===== config.mk =====
export PLATFORM = asap7
export DESIGN_NAME = pcc_stream
export DESIGN_NICKNAME = d
export VERILOG_FILES = /design/src/rtl/pcc_pkg.sv /design/src/rtl/popcount_tree.sv /design/src/rtl/pcc_stream.sv
export SDC_FILE = /design/constraint.sdc
export NUM_CORES = 1
export LEC_CHECK = 0
export BUFFER_PORTS_ARGS = -buffer_cell BUFx2_ASAP7_75t_R
export CELL_PAD_IN_SITES_DETAIL_PLACEMENT = 0
export CELL_PAD_IN_SITES_GLOBAL_PLACEMENT = 1
export CORE_AREA = 1 1 8.8 12.8
export CORNER = BC
export CTS_BUF_LIST = BUFx2_ASAP7_75t_R BUFx4_ASAP7_75t_R BUFx8_ASAP7_75t_R
export CTS_CLUSTER_SIZE = 20
export DETAILED_ROUTE_END_ITERATION = 8
export DIE_AREA = 0 0 9.8 13.8
export PLACE_DENSITY = 0.77
export SLEW_MARGIN = 10
export SYNTH_ARGS = -nofsm -noshare
export SYNTH_HDL_FRONTEND = slang
export SYNTH_SLANG_ARGS = --single-unit

===== constraint.sdc =====
# times in ps, capacitances in fF
create_clock -name clk -period 375 [get_ports clk]
set_input_delay 56.25 -clock clk [delete_from_list [all_inputs] [get_ports clk]]
set_output_delay 56.25 -clock clk [all_outputs]
set_load 2 [all_outputs]

===== src/rtl/pcc_pkg.sv =====
// Shared types and width helpers for the popcount comparator stream.
package pcc_pkg;

    typedef enum logic {
        CMP_GE = 1'b0,
        CMP_GT = 1'b1
    } cmp_mode_e;

    function automatic int cnt_w(input int n);
        return $clog2(n + 1);
    endfunction

endpackage


===== src/rtl/popcount_tree.sv =====
// Combinational population count of an N-bit vector.
module popcount_tree
    import pcc_pkg::*;
#(
    parameter int N = 8
) (
    input  logic [N-1:0]          bits,
    output logic [cnt_w(N)-1:0]   cnt
);

    localparam int CW = cnt_w(N);

    always_comb begin
        cnt = '0;
        for (int i = 0; i < N; i++) begin
            cnt = cnt + CW'(bits[i]);
        end
    end

endmodule


===== src/rtl/pcc_stream.sv =====
// Three-stage valid/ready popcount comparator: popcnt(pos)+bias vs popcnt(neg),
// with per-side LSB drop, GE/GT mode and a saturating hit counter.
module pcc_stream
    import pcc_pkg::*;
#(
    parameter int N_POS    = 8,
    parameter int N_NEG    = 8,
    parameter int DROP_POS = 0,
    parameter int DROP_NEG = 0,
    parameter int BIAS_W   = 4,
    parameter int HIT_W    = 16
) (
    input  logic              clk,
    input  logic              rst_n,
    input  logic              in_valid,
    output logic              in_ready,
    input  logic [N_POS-1:0]  in_pos,
    input  logic [N_NEG-1:0]  in_neg,
    input  logic [BIAS_W-1:0] in_bias,
    input  logic              in_mode,
    output logic              out_valid,
    input  logic              out_ready,
    output logic              out_dec,
    output logic [HIT_W-1:0]  hit_cnt,
    input  logic              hit_clr
);

    localparam int MAXN  = (N_POS > N_NEG) ? N_POS : N_NEG;
    localparam int CNT_W = cnt_w(MAXN);
    localparam int CMP_W = CNT_W + BIAS_W + 1;
    localparam int PW    = cnt_w(N_POS);
    localparam int NW    = cnt_w(N_NEG);

    logic              s1_v, s2_v, s3_v;
    logic [N_POS-1:0]  s1_pos;
    logic [N_NEG-1:0]  s1_neg;
    logic [BIAS_W-1:0] s1_bias, s2_bias;
    cmp_mode_e         s1_mode, s2_mode;
    logic [CNT_W-1:0]  s2_p, s2_n;
    logic              s3_dec;

    logic s1_load, s2_load, s3_load, s3_unload;

    // Each stage may refill in the same cycle it drains.
    assign s3_unload = s3_v & out_ready;
    assign s3_load   = s2_v & (~s3_v | s3_unload);
    assign s2_load   = s1_v & (~s2_v | s3_load);
    assign in_ready  = ~s1_v | s2_load;
    assign s1_load   = in_valid & in_ready;

    logic [PW-1:0]    pc_pos;
    logic [NW-1:0]    pc_neg;
    logic [CNT_W-1:0] p_trunc, n_trunc;

    popcount_tree #(.N(N_POS)) u_pc_pos (.bits(s1_pos), .cnt(pc_pos));
    popcount_tree #(.N(N_NEG)) u_pc_neg (.bits(s1_neg), .cnt(pc_neg));

    assign p_trunc = (CNT_W'(pc_pos) >> DROP_POS) << DROP_POS;
    assign n_trunc = (CNT_W'(pc_neg) >> DROP_NEG) << DROP_NEG;

    logic signed [CMP_W-1:0] l_val, n_val;
    logic                    dec;

    // Zero-extend counts, sign-extend bias; the extra bit rules out overflow.
    assign l_val = $signed({{(BIAS_W + 1){1'b0}}, s2_p})
                 + $signed({{(CNT_W + 1){s2_bias[BIAS_W-1]}}, s2_bias});
    assign n_val = $signed({{(BIAS_W + 1){1'b0}}, s2_n});
    assign dec   = (s2_mode == CMP_GT) ? (l_val > n_val) : (l_val >= n_val);

    always_ff @(posedge clk or negedge rst_n) begin
        if (!rst_n) begin
            s1_v    <= 1'b0;
            s1_pos  <= '0;
            s1_neg  <= '0;
            s1_bias <= '0;
            s1_mode <= CMP_GE;
        end else begin
            s1_v <= s1_load | (s1_v & ~s2_load);
            if (s1_load) begin
                s1_pos  <= in_pos;
                s1_neg  <= in_neg;
                s1_bias <= in_bias;
                s1_mode <= cmp_mode_e'(in_mode);
            end
        end
    end

    always_ff @(posedge clk or negedge rst_n) begin
        if (!rst_n) begin
            s2_v    <= 1'b0;
            s2_p    <= '0;
            s2_n    <= '0;
            s2_bias <= '0;
            s2_mode <= CMP_GE;
        end else begin
            s2_v <= s2_load | (s2_v & ~s3_load);
            if (s2_load) begin
                s2_p    <= p_trunc;
                s2_n    <= n_trunc;
                s2_bias <= s1_bias;
                s2_mode <= s1_mode;
            end
        end
    end

    always_ff @(posedge clk or negedge rst_n) begin
        if (!rst_n) begin
            s3_v   <= 1'b0;
            s3_dec <= 1'b0;
        end else begin
            s3_v <= s3_load | (s3_v & ~s3_unload);
            if (s3_load) begin
                s3_dec <= dec;
            end
        end
    end

    assign out_valid = s3_v;
    assign out_dec   = s3_dec;

    // Clear wins over a coincident hit.
    always_ff @(posedge clk or negedge rst_n) begin
        if (!rst_n) begin
            hit_cnt <= '0;
        end else if (hit_clr) begin
            hit_cnt <= '0;
        end else if (s3_unload && s3_dec && hit_cnt != {HIT_W{1'b1}}) begin
            hit_cnt <= hit_cnt + 1'b1;
        end
    end

endmodule


* Word level (Yosys, flattened, before mapping)
Index checks and enable logic that the tools add are counted.
** Cells by class
- Equal/unequal tests :: 1
- Reductions and logical operators :: 3
- Add/subtract/negate cells :: 16
- Bitwise operators :: 19
- Muxes and demuxes :: 3
- Magnitude comparators :: 2
** Operators with widths (number)
- $add 4x1->4 :: 12
- $mux 16 :: 2
- $add 16x1->16 const B :: 1
- $ne 16x16->1 const B :: 1
- $and 1x1->1 :: 7
- $add 5x4->6 :: 1
- $ge 6x5->1 :: 1
- $gt 6x5->1 :: 1
- $not 1->1 :: 6
- $or 1x1->1 :: 6
- $add 1x1->2 :: 2
- $logic_and 1x1->1 :: 2
- $reduce_bool 2->1 :: 1
- $mux 1 :: 1
** Storage, ports and cells
- Logic and storage cells :: 57
- Bits of input ports :: 26
- Register bits after elaboration :: 54

* Depth between registers and ports, before layout
Gate-level depths: netlist of the first run.
- Depth after elaboration :: 8
- Mapped depth :: 9

* By module
A second synthesis of the first run with hierarchy kept.
** Unflattened totals
- Cell total of the unflattened synthesis :: 325
- Area, all modules :: 45.737 sq um
** Modules (own cells, without submodules)
- pcc_stream :: area an instance 41.451 sq um, times used 1, cells each 283
- popcount_tree :: area an instance 2.143 sq um, times used 2, cells each 21

* Worst setup path before layout of the first run
OpenSTA, ideal clock, no wires.
- Path kind :: reg-to-reg
- From :: register s1_neg[1]
- To :: register s2_n[2]
- Setup time :: 14.7 ps
- Path slack :: 101.2 ps
- Stages on the path, launching flop included :: 10
- Path buffers :: 0
- Required time :: 360.3 ps
- Arrival time :: 259.1 ps
- Path through :: DFFASRHQNx1 XOR2x2 FAx1 INVx1 FAx1 FAx1 INVx1 FAx1 XNOR2x2 OA21x2
** Between the ends
- Longest elaborated chain between the ends :: 7
** RTL lines
- start, declared :: line pcc_stream.sv:36 : logic [N_NEG-1:0] s1_neg;
- start signal, assigned :: line pcc_stream.sv:81 : s1_neg <= in_neg;
- $add 1x1->2 :: line popcount_tree.sv:16 : cnt = cnt + CW'(bits[i]);
- $add 4x1->4 (6 in series) :: line popcount_tree.sv:16
- end signal, assigned :: line pcc_stream.sv:99 : s2_n <= n_trunc;
- end, declared :: line pcc_stream.sv:39 : logic [CNT_W-1:0] s2_p, s2_n;
No other way between the ends.
A chain may end at the register's enable or synchronous reset.

* Worst setup path in the final report of the first run
Ends and elaborated chain as after synthesis.

==> flow_metrics.env, run 1 <==
export IMPL_status="complete, no violations"
export IMPL_fin_nets=407
export IMPL_final_setup_tns_ps=0
export IMPL_cts_sinks=54
export IMPL_reg2reg_from="s1_neg[1]$_DFFE_PN0P_"
export IMPL_grt_pass1_wl_microns=1130
export IMPL_dieArea_sq_um=135
export IMPL_grtUsagem2_pct=12.2
export IMPL_ff2ff_path_depth=9
export IMPL_synthDistinctLibCells=38
export IMPL_io_pins=45
export IMPL_cts_reportedPaths_clkPinSlew_ps=21
export IMPL_globalplace_congestion=0.543
export IMPL_synth_area_top_cells="DFFASRHQNx1 (49%), AO21x1 (6.3%), NOR2x1 (6.3%)"
export IMPL_fill_cells=526
export IMPL_startpoint_type="flip-flop"
export IMPL_netlist_area_sq_um=41.7
export IMPL_cts_setup_buffers=0
export IMPL_max_clock_path_buffers=2
export IMPL_vias_per_cell=5.59
export IMPL_hold_path_cell_count=2
export IMPL_rsz0062_at_grt="false"
export IMPL_grt_pass1_vias=2534
export IMPL_layout_common_cells="DFFASRHQNx1 (54), TIEHIx1 (54), BUFx2 (45)"
export IMPL_final_hold_viol_count=0
export IMPL_vias=2566
export IMPL_r2r_slack_ps=90
export IMPL_min_to="hit_cnt[8]$_DFFE_PN0P_"
export IMPL_synth_cells=277
export IMPL_port_buffers=44
export IMPL_worstPathMaxFanout=3
export IMPL_setup_violations=0
export IMPL_drive_above_1_share_pct=28.4
export IMPL_seq_area_sq_um=20.5
export IMPL_maxCapViolations=0
export IMPL_fin_skew_ps=3.45
export IMPL_firstDrtPassIters=2
export IMPL_dp_hpwl_microns=505
export IMPL_htreeDepth=2
export IMPL_holdCritStartpoint="hit_clr"
export IMPL_insertion_delay_ps=44
export IMPL_grt_use_total_pct=6.36
export IMPL_ant_nets=0
export IMPL_final_cell_area_sq_um=49.8
export IMPL_tightest_slew_ps=172
export IMPL_ctsHoldBuffers=0
export IMPL_busiest_layer="M3"
export IMPL_synth_seq_area_share_pct=49.1
export IMPL_yosysWarnings=1
export IMPL_slew_headroom_pct=46.3
export IMPL_arrival_ps=317
export IMPL_die_x_microns=9.80
export IMPL_core_sq_um=89.7
export IMPL_syn_area_per_cell_sq_um=0.150
export IMPL_grt_max_degree=55
export IMPL_diodes=0
export IMPL_synthArstFlopShare_pct=100
export IMPL_grt_ovfl_total=0
export IMPL_num_rows=43
export IMPL_drc=0
export IMPL_syn_to_final_growth_pct=19.5
export IMPL_fmax_mhz=3510
export IMPL_min_period_over_period_pct=76.0
export IMPL_die_h_microns=13.8
export IMPL_period_needed_ps=285
export IMPL_ys_seq_elements=54
export IMPL_finalMaxSlewViolations=0
export IMPL_dpl_cell_area_sq_um=49.0
export IMPL_use_m3_pct=14.5
export IMPL_required_ps=407
export IMPL_grt_util_m4_pct=1.93
export IMPL_cts_buffers_inserted=5
export IMPL_r2r_end="s2_n[2]$_DFFE_PN0P_"
export IMPL_yosysTopAreaCellShare_pct=49.1
export IMPL_synth_area_leader_cell="DFFASRHQNx1"
export IMPL_routed_wl_microns=661
export IMPL_p_leak_nw=22.7
export IMPL_endpoint_kind="flip-flop"
export IMPL_multi_input_area_sq_um=18.5
export IMPL_criticalPathCategory="reg2reg"
export IMPL_clock_root_buffer="BUFx4"
export IMPL_post_cts_resized=0
export IMPL_vdd_drop_max_mv=3.76
export IMPL_power_density_mw_per_mm2=12400
export IMPL_synth_top_flop_cell="DFFASRHQNx1"
export IMPL_hold_class="in2reg"
export IMPL_drt_iter0_markers=46
export IMPL_initial_core_util_pct=46.5
export IMPL_cts_tree="built"
export IMPL_wl_per_cell_microns=1.44
## power breakdown
part           switching [mW]  internal (mW)  total [mW]
sequential             0.0324          0.210       0.242
clock                  0.0668         0.0485       0.115
combinational           0.123          0.138       0.261
## registers in the layout (all words and copies together) (netlist names), 4 cells and up
name / cells
hit_cnt: 16
s1_bias: 4
s1_neg: 8
s1_pos: 8
s2_bias: 4
s2_n: 4
s2_p: 4
## kinds of logic after synthesis
kind of cell	count (synthesis)	share of synthesized area, %
DFF	54	49.1
buffers and inverters	53	6.37
adders and majority gates	11	5.04
xor gates and xnor gates	14	5.42
and+or+nand+nor	87	19.9
other	1	0.105
AOI/OAI and AO/OA	57	14.0
## layer usage
layer	vias to the layer above	wire, microns
M1	1007	-
M2	1434	231
M3	106	367
M4	19	39
M5	0	22
M6	0	0
M7	-	0
## per-stage QoR
step | util, % | instances | setup WS (ps) | hold slack, ps | total power, mW
2_1_floorplan | - | 330 | 101 | 36.9 | 0.481
3_3_place_gp | 54.7 | 451 | 96.3 | 38.5 | 0.507
3_5_place_dp | 54.7 | 451 | 91.6 | 38.9 | 0.510
4_1_cts | 55.6 | 459 | 87.5 | 20.1 | 0.624
5_1_grt | 55.6 | 459 | 79.1 | 19.7 | 0.643
6_report | 55.6 | 459 | 90.1 | 20.5 | 0.618
## worst max-delay path by stage
stage	end	slack, ps	from
global route	s2_n[2]$_DFFE_PN0P_	79	s1_neg[1]$_DFFE_PN0P_
finish	s2_n[2]$_DFFE_PN0P_	90	s1_neg[1]$_DFFE_PN0P_
global placement	s2_n[2]$_DFFE_PN0P_	96	s1_neg[1]$_DFFE_PN0P_
CTS	s2_n[2]$_DFFE_PN0P_	88	s1_neg[1]$_DFFE_PN0P_
floorplan	s2_n[2]$_DFFE_PN0P_	101	s1_neg[1]$_DFFE_PN0P_
detailed placement	s2_n[2]$_DFFE_PN0P_	92	s1_neg[1]$_DFFE_PN0P_
## worst max-delay path, stage by stage (launching register included)
cell and delay (ps):
DFFASRHQNx1 51, XOR2x2 31, FAx1 27, INVx1 12
FAx1 51, FAx1 23, INVx1 17, FAx1 20
XNOR2x2 25, OA21x2 14
## synthesized netlist by cell type, drive strengths merged, types with 7 or more instances
cell type,instances
DFFASRHQN,54
INV,44
AO21,30
NOR2,30
AND2,11
XNOR2,11
BUF,9
FA,9
NAND2,9
OR2,8
OR4,8
OA21,7
OR3,7
## area by class of cell
class | instances | share of cell area [%]
flip-flops and latches | 54 | 41.1
multi-input cells | 169 | 37.2
repair buffers | 44 | 6.44
well taps | 86 | 5.03
tie cells | 54 | 4.74
inverters | 44 | 3.89
clock buffers | 7 | 1.52
clock inverters | 1 | 0.117
No activity file was read; power rests on OpenSTA's default activity.
==> inputs of run 2 (changes only) <==
--- a/config.mk
+++ b/config.mk
@@ -5,15 +5,16 @@
 export SDC_FILE = /design/constraint.sdc
 export NUM_CORES = 1
 export LEC_CHECK = 0
+export ABC_AREA = 1
 export BUFFER_PORTS_ARGS = -buffer_cell BUFx2_ASAP7_75t_R
 export CELL_PAD_IN_SITES_DETAIL_PLACEMENT = 0
 export CELL_PAD_IN_SITES_GLOBAL_PLACEMENT = 1
-export CORE_AREA = 1 1 8.8 12.8
+export CORE_AREA = 1 1 9.2 13.4
 export CORNER = BC
 export CTS_BUF_LIST = BUFx2_ASAP7_75t_R BUFx4_ASAP7_75t_R BUFx8_ASAP7_75t_R
 export CTS_CLUSTER_SIZE = 20
 export DETAILED_ROUTE_END_ITERATION = 8
-export DIE_AREA = 0 0 9.8 13.8
+export DIE_AREA = 0 0 10.2 14.4
 export PLACE_DENSITY = 0.77
 export SLEW_MARGIN = 10
 export SYNTH_ARGS = -nofsm -noshare
==> constraint.sdc (replaced) <==
# times in ps, capacitances in fF
create_clock -name clk -period 285 [get_ports clk]
set_input_delay 42.75 -clock clk [delete_from_list [all_inputs] [get_ports clk]]
set_output_delay 42.75 -clock clk [all_outputs]
set_load 2 [all_outputs]
==> flow_metrics.env, run 2 <==
export IMPL_synth_area_leader_cell="DFFASRHQNx1"
export IMPL_grt_ovfl_total=0
export IMPL_synth_seq_area_share_pct=44.0
export IMPL_core_sq_um=99.1
export IMPL_p_int_mw=0.511
export IMPL_layout_common_cells="INVx1 (54), NOR2x1 (54), DFFASRHQNx1 (54), TIEHIx1 (54), BUFx2 (44)"
export IMPL_wl_m4_microns=49
export IMPL_largest_register_ff_count=16
export IMPL_clock_root_buffer="BUFx4"
export IMPL_globalplace_congestion=0.553
export IMPL_grt_max_degree=55
export IMPL_die_h_microns=14.4
export IMPL_endpoint_kind="flip-flop"
export IMPL_vias_per_cell=5.43
export IMPL_fmax_mhz=3550
export IMPL_min_period_over_period_pct=98.9
export IMPL_dp_cells=514
export IMPL_cts_buffers_inserted=5
export IMPL_num_rows=45
export IMPL_p_seq_share_pct=37.2
export IMPL_ctsHoldBuffers=0
export IMPL_p_leak_nw=24.7
export IMPL_p_switching_mw=0.335
export IMPL_netlist_area_sq_um=46.6
export IMPL_setup_violations=0
export IMPL_final_hold_viol_count=0
export IMPL_crit_path_cell_trace="XOR2x2 > FAx1 > INVx1 > FAx1 > FAx1 > INVx1 > FAx1 > XOR2x2 > AO21x1"
export IMPL_hold_class="in2reg"
export IMPL_holdCritStartpoint="hit_clr"
export IMPL_grt_use_total_pct=6.84
export IMPL_reg2reg_from="s1_neg[1]$_DFFE_PN0P_"
export IMPL_ff2ff_path_depth=9
export IMPL_drc=0
export IMPL_final_cell_area_sq_um=55.2
export IMPL_dp_hpwl_microns=579
export IMPL_dpl_cell_area_sq_um=54.3
export IMPL_slew_headroom_pct=41.3
export IMPL_status="complete, no violations"
export IMPL_vias=2839
export IMPL_period_needed_ps=282
export IMPL_worstPathMaxFanout=2
export IMPL_ant_nets=0
export IMPL_wl_per_cell_microns=1.42
export IMPL_synth_cells=331
export IMPL_ys_seq_elements=54
export IMPL_clkPwrFrac_pct=18.2
export IMPL_synth_xor_area_share_pct=2.41
export IMPL_syn_area_per_cell_sq_um=0.141
export IMPL_io_pins=45
export IMPL_yosysWarnings=1
export IMPL_final_setup_tns_ps=0
export IMPL_grt_pass1_vias=2905
export IMPL_rsz0062_at_grt="true"
export IMPL_initial_core_util_pct=47.0
export IMPL_drive_above_1_share_pct=22.6
export IMPL_p_comb_share_pct=44.5
export IMPL_synth_comb_area_leader="simple AND/OR/NAND/NOR gates"
export IMPL_max_stage_delay_ps=49
export IMPL_maxCapViolations=0
export IMPL_arrival_ps=315
export IMPL_largest_register="hit_cnt"
export IMPL_synthArstFlopShare_pct=100
export IMPL_synth_simple_gate_area_share_pct=23.5
export IMPL_fin_skew_ps=3.07
export IMPL_cts_sinks=54
export IMPL_routed_wl_microns=742
export IMPL_synth_fa_ha_area_share_pct=4.23
export IMPL_r2r_end="s2_n[2]$_DFFE_PN0P_"
export IMPL_crit_top_cell="FAx1"
export IMPL_cpMaxStageDelayCell="FAx1"
export IMPL_insertion_delay_ps=44
export IMPL_htreeDepth=2
export IMPL_stdcell_count=523
export IMPL_min_to="hit_cnt[15]$_DFFE_PN0P_"
export IMPL_synth_compound_area_share_pct=18.0
export IMPL_firstDrtPassIters=2
export IMPL_max_clock_path_buffers=2
export IMPL_required_ps=318
export IMPL_vdd_drop_max_mv=5.01
export IMPL_cts_reportedPaths_clkPinSlew_ps=23
export IMPL_fin_nets=467
export IMPL_power_density_mw_per_mm2=15300
export IMPL_utilization_pct=55.8
export IMPL_drt_iter0_markers=62
export IMPL_wl_m3_microns=427
export IMPL_yosys_top_cells_count="DFFASRHQNx1 (54), INVx1 (54), NOR2x1 (54)"
export IMPL_cts_tree="built"
export IMPL_finalMaxSlewViolations=0
export IMPL_tightest_slew_ps=188
export IMPL_syn_to_final_growth_pct=18.7
export IMPL_criticalPathCategory="reg2reg"
export IMPL_switching_share_pct=39.6
export IMPL_diodes=0
export IMPL_synthDistinctLibCells=30
export IMPL_top_regs="hit_cnt: 16 flops, s1_neg: 8 flops, s1_pos: 8 flops"
export IMPL_dieArea_sq_um=147
export IMPL_hold_path_cell_count=2
export IMPL_port_buffers=44
export IMPL_grt_pass1_wl_microns=1290
export IMPL_startpoint_type="flip-flop"
export IMPL_r2r_slack_ps=3
export IMPL_yosysTopAreaCellShare_pct=44.0
export IMPL_synth_area_top_cells="DFFASRHQNx1 (44%), NOR2x1 (10%), AO21x1 (6.2%)"
export IMPL_die_x_microns=10.2
export IMPL_synth_top_flop_cell="DFFASRHQNx1"
export IMPL_wirelength_m2_microns=241
## run 2: logic make-up after synthesis
logic type      count (synthesis)
buf+inv                        68
xor+xnor                        7
fa+ha+maj                      10
other cells                     1
flops                          54
simple gates                  111
compound gates                 80
## run 2: power by group through the flow
stage | Sequential (mW) | Clock (mW) | Combinational [mW]
final | 0.315 | 0.154 | 0.377
after global routing | 0.318 | 0.166 | 0.398
after CTS | 0.316 | 0.159 | 0.382
after floorplan | 0.317 | 0 | 0.336
after global placement | 0.322 | 0 | 0.373
after detailed placement | 0.323 | 0 | 0.377
## run 2: final cells by class
cell class | instances | area [sq um]
clock buffers | 6 | 0.685
clock inverters | 2 | 0.146
fillers | 595 | 43.8
inverters | 57 | 2.58
multi-input cells | 208 | 22.4
flip-flops and latches | 54 | 20.5
well taps | 90 | 2.62
tie cells | 54 | 2.36
repair buffers | 52 | 3.97
## run 2: critical path, delay by kind of cell, from the launching register on
kind            cells  cell delay (ps)
compound gates      1               12
xor+xnor            2               58
fa+ha+maj           4              124
buf+inv             2               25
flops               1               49
## run 2: per-layer routing
layer / vias to the layer above / track usage (%) / share of wire (%)
M1: 1156 / - / -
M2: 1567 / 12.8 / 32
M3: 94 / 15.5 / 58
M4: 22 / 2.42 / 6.6
M5: 0 / 2.31 / 3.2
M6: 0 / 0 / 0
M7: - / 0 / 0
## run 2: timing repair
action	in CTS	in global routing
setup endpoints to repair	1	1
setup buffers	1	0
pin swaps	4	2
gates resized for setup	0	0
## run 2: how the worst max path moves through the flow
stage,start,to,slack (ps),depth (start not counted)
CTS,s1_neg[1]$_DFFE_PN0P_,s2_n[2]$_DFFE_PN0P_,1,9
floorplan,s1_neg[1]$_DFFE_PN0P_,s2_n[2]$_DFFE_PN0P_,3,9
finish,s1_neg[1]$_DFFE_PN0P_,s2_n[2]$_DFFE_PN0P_,3,9
detailed placement,s1_neg[1]$_DFFE_PN0P_,s2_n[2]$_DFFE_PN0P_,-1,9
global route,s1_neg[1]$_DFFE_PN0P_,s2_n[2]$_DFFE_PN0P_,-6,9
global placement,s1_neg[1]$_DFFE_PN0P_,s2_n[2]$_DFFE_PN0P_,5,9
## run 2: metrics by stage
step / hold WS, ps / setup WS (ps) / power, mW
4_1_cts: 5.23 / 1.21 / 0.856
5_1_grt: 3.48 / -5.64 / 0.882
3_3_place_gp: 38.0 / 5.18 / 0.695
2_1_floorplan: 25.8 / 3.17 / 0.653
3_5_place_dp: 38.5 / -1.35 / 0.700
6_report: 5.69 / 3.09 / 0.846
==> inputs of run 3 (changes only) <==
--- a/config.mk
+++ b/config.mk
@@ -6,16 +6,16 @@
 export NUM_CORES = 1
 export LEC_CHECK = 0
 export ABC_AREA = 1
-export BUFFER_PORTS_ARGS = -buffer_cell BUFx2_ASAP7_75t_R
 export CELL_PAD_IN_SITES_DETAIL_PLACEMENT = 0
 export CELL_PAD_IN_SITES_GLOBAL_PLACEMENT = 1
-export CORE_AREA = 1 1 9.2 13.4
+export CORE_AREA = 1 1 9 13.2
 export CORNER = BC
 export CTS_BUF_LIST = BUFx2_ASAP7_75t_R BUFx4_ASAP7_75t_R BUFx8_ASAP7_75t_R
 export CTS_CLUSTER_SIZE = 20
 export DETAILED_ROUTE_END_ITERATION = 8
-export DIE_AREA = 0 0 10.2 14.4
-export PLACE_DENSITY = 0.77
+export DIE_AREA = 0 0 10 14.2
+export DONT_BUFFER_PORTS = 1
+export PLACE_DENSITY = 0.75
 export SLEW_MARGIN = 10
 export SYNTH_ARGS = -nofsm -noshare
 export SYNTH_HDL_FRONTEND = slang
==> flow_metrics.env, run 3 (synthesis results as in run 2) <==
export IMPL_cts_reportedPaths_clkPinSlew_ps=22
export IMPL_seq_area_sq_um=20.5
export IMPL_globalplace_congestion=0.536
export IMPL_cts_tree="built"
export IMPL_wl_m4_microns=47
export IMPL_grt_max_degree=55
export IMPL_die_x_microns=10
export IMPL_final_cell_area_sq_um=53.9
export IMPL_crit_path_cell_trace="XOR2x2 > FAx1 > INVx1 > FAx1 > FAx1 > INVx1 > FAx1 > XOR2x2 > AO21x1"
export IMPL_slew_headroom_pct=43.3
export IMPL_grt_pass1_vias=2862
export IMPL_finalMaxSlewViolations=0
export IMPL_maxCapViolations=0
export IMPL_min_to="s1_v$_DFF_PN0_"
export IMPL_syn_to_final_growth_pct=15.9
export IMPL_routed_wl_microns=745
export IMPL_vias_per_cell=5.60
export IMPL_fin_skew_ps=3.01
export IMPL_power_mw=0.843
export IMPL_wirelength_m2_microns=243
export IMPL_layout_common_cells="INVx1 (54), NOR2x1 (54), DFFASRHQNx1 (54), TIEHIx1 (54), AO21x1 (33)"
export IMPL_endpoint_kind="flip-flop"
export IMPL_worstPathMaxFanout=2
export IMPL_port_buffers=0
export IMPL_io_pins=45
export IMPL_top_regs="hit_cnt: 16 flops, s1_neg: 8 flops, s1_pos: 8 flops"
export IMPL_utilization_pct=57.2
export IMPL_crit_top_cell="FAx1"
export IMPL_max_clock_path_buffers=2
export IMPL_r2r_slack_ps=4
export IMPL_fmax_mhz=3560
export IMPL_drc=0
export IMPL_cpLargestDelayFamily="adder cells"
export IMPL_diodes=0
export IMPL_firstDrtPassIters=2
export IMPL_cts_buffers_inserted=5
export IMPL_hold_path_cell_count=2
export IMPL_wl_m3_microns=426
export IMPL_insertion_delay_ps=45
export IMPL_largest_register="hit_cnt"
export IMPL_dp_cells=468
export IMPL_final_hold_viol_count=0
export IMPL_max_stage_delay_ps=51
export IMPL_cpMaxStageDelayCell="FAx1"
export IMPL_grt_use_total_pct=6.95
export IMPL_drt_iter0_markers=79
export IMPL_stdcell_count=504
export IMPL_ff2ff_path_depth=9
export IMPL_wl_per_cell_microns=1.48
export IMPL_min_period_over_period_pct=98.6
export IMPL_reg2reg_from="s1_neg[1]$_DFFE_PN0P_"
export IMPL_drive_above_1_share_pct=19.5
export IMPL_cts_sinks=54
export IMPL_dieArea_sq_um=142
export IMPL_dpl_cell_area_sq_um=51.1
export IMPL_grt_ovfl_total=0
export IMPL_fin_nets=450
export IMPL_die_h_microns=14.2
export IMPL_required_ps=318
export IMPL_htreeDepth=2
export IMPL_vdd_drop_max_mv=4.06
export IMPL_criticalPathCategory="reg2reg"
export IMPL_rsz0062_at_grt="true"
export IMPL_clock_root_buffer="BUFx4"
export IMPL_multi_input_area_sq_um=22.4
export IMPL_holdCritStartpoint="in_valid"
export IMPL_grt_pass1_wl_microns=1260
export IMPL_core_sq_um=94.3
export IMPL_tightest_slew_ps=182
export IMPL_p_leak_nw=23.5
export IMPL_arrival_ps=315
export IMPL_period_needed_ps=281
export IMPL_initial_core_util_pct=49.4
export IMPL_vias=2822
export IMPL_path_buf_inv=2
export IMPL_startpoint_type="flip-flop"
export IMPL_fill_cells=540
export IMPL_ant_nets=0
export IMPL_hold_slack_ps=7.58
export IMPL_hold_class="in2reg"
export IMPL_power_density_mw_per_mm2=15600
export IMPL_post_cts_resized=0
export IMPL_setup_violations=0
export IMPL_dp_hpwl_microns=554
export IMPL_largest_register_ff_count=16
export IMPL_num_rows=44
export IMPL_r2r_end="s2_n[2]$_DFFE_PN0P_"
export IMPL_status="complete, no violations"
[run 3: power breakdown]
group          total [mW]  leakage (nW)  internal [mW]  switching [mW]
clock network       0.153         0.609         0.0638          0.0896
registers           0.315          6.00          0.277          0.0380
logic               0.375          16.9          0.171           0.204
total               0.843          23.5          0.511           0.332
[run 3: how the worst max path moves through the flow]
| stage | from | end | slack, ps | cells past startpoint |
|---|---|---|---|---|
| 2_1_floorplan | s1_neg[1]$_DFFE_PN0P_ | s2_n[2]$_DFFE_PN0P_ | 3 | 9 |
| 3_5_place_dp | s1_neg[1]$_DFFE_PN0P_ | s2_n[2]$_DFFE_PN0P_ | 1 | 9 |
| 3_3_place_gp | s1_neg[1]$_DFFE_PN0P_ | s2_n[2]$_DFFE_PN0P_ | 6 | 9 |
| 4_1_cts | s1_neg[1]$_DFFE_PN0P_ | s2_n[2]$_DFFE_PN0P_ | 0.6 | 9 |
| 5_1_grt | s1_neg[1]$_DFFE_PN0P_ | s2_n[2]$_DFFE_PN0P_ | -11 | 9 |
| 6_report | s1_neg[1]$_DFFE_PN0P_ | s2_n[2]$_DFFE_PN0P_ | 4 | 9 |
[run 3: metal layers]
layer | share of wire, % | vias up | track usage, %
M1 | - | 1122 | -
M2 | 33 | 1583 | 12.3
M3 | 57 | 87 | 16.5
M4 | 6.3 | 30 | 2.22
M5 | 3.8 | 0 | 2.36
M6 | 0 | 0 | 0
M7 | 0 | - | 0
[run 3: final cells by class]
cell class	instances	area share [%]
Inverter	57	4.78
Tie cell	54	4.38
Multi-Input combinational cell	208	41.5
Clock buffer	7	1.41
Tap cell	88	4.76
Timing Repair Buffer	35	5.08
Clock inverter	1	0.108
Sequential cell	54	37.9
[run 3: metrics by stage]
stage	setup WS (ps)	TNS, ps
6_report	3.85	0
5_1_grt	-11.2	-11.2
4_1_cts	0.560	0
3_5_place_dp	0.957	0
3_3_place_gp	5.53	0
2_1_floorplan	3.17	0
[run 3: worst reg2reg max path, stage by stage (launching register included)]
cell	delay, ps
DFFASRHQNx1	47
XOR2x2	30
FAx1	28
INVx1	12
FAx1	52
FAx1	27
INVx1	14
FAx1	19
XOR2x2	29
AO21x1	13
[run 3: timing repair]
action	4_1_cts	5_1_grt
setup endpoints to repair	1	1
pin swaps	1	4
setup buffers	1	1
endpoints found under the hold margin	78	3
hold buffers	25	1
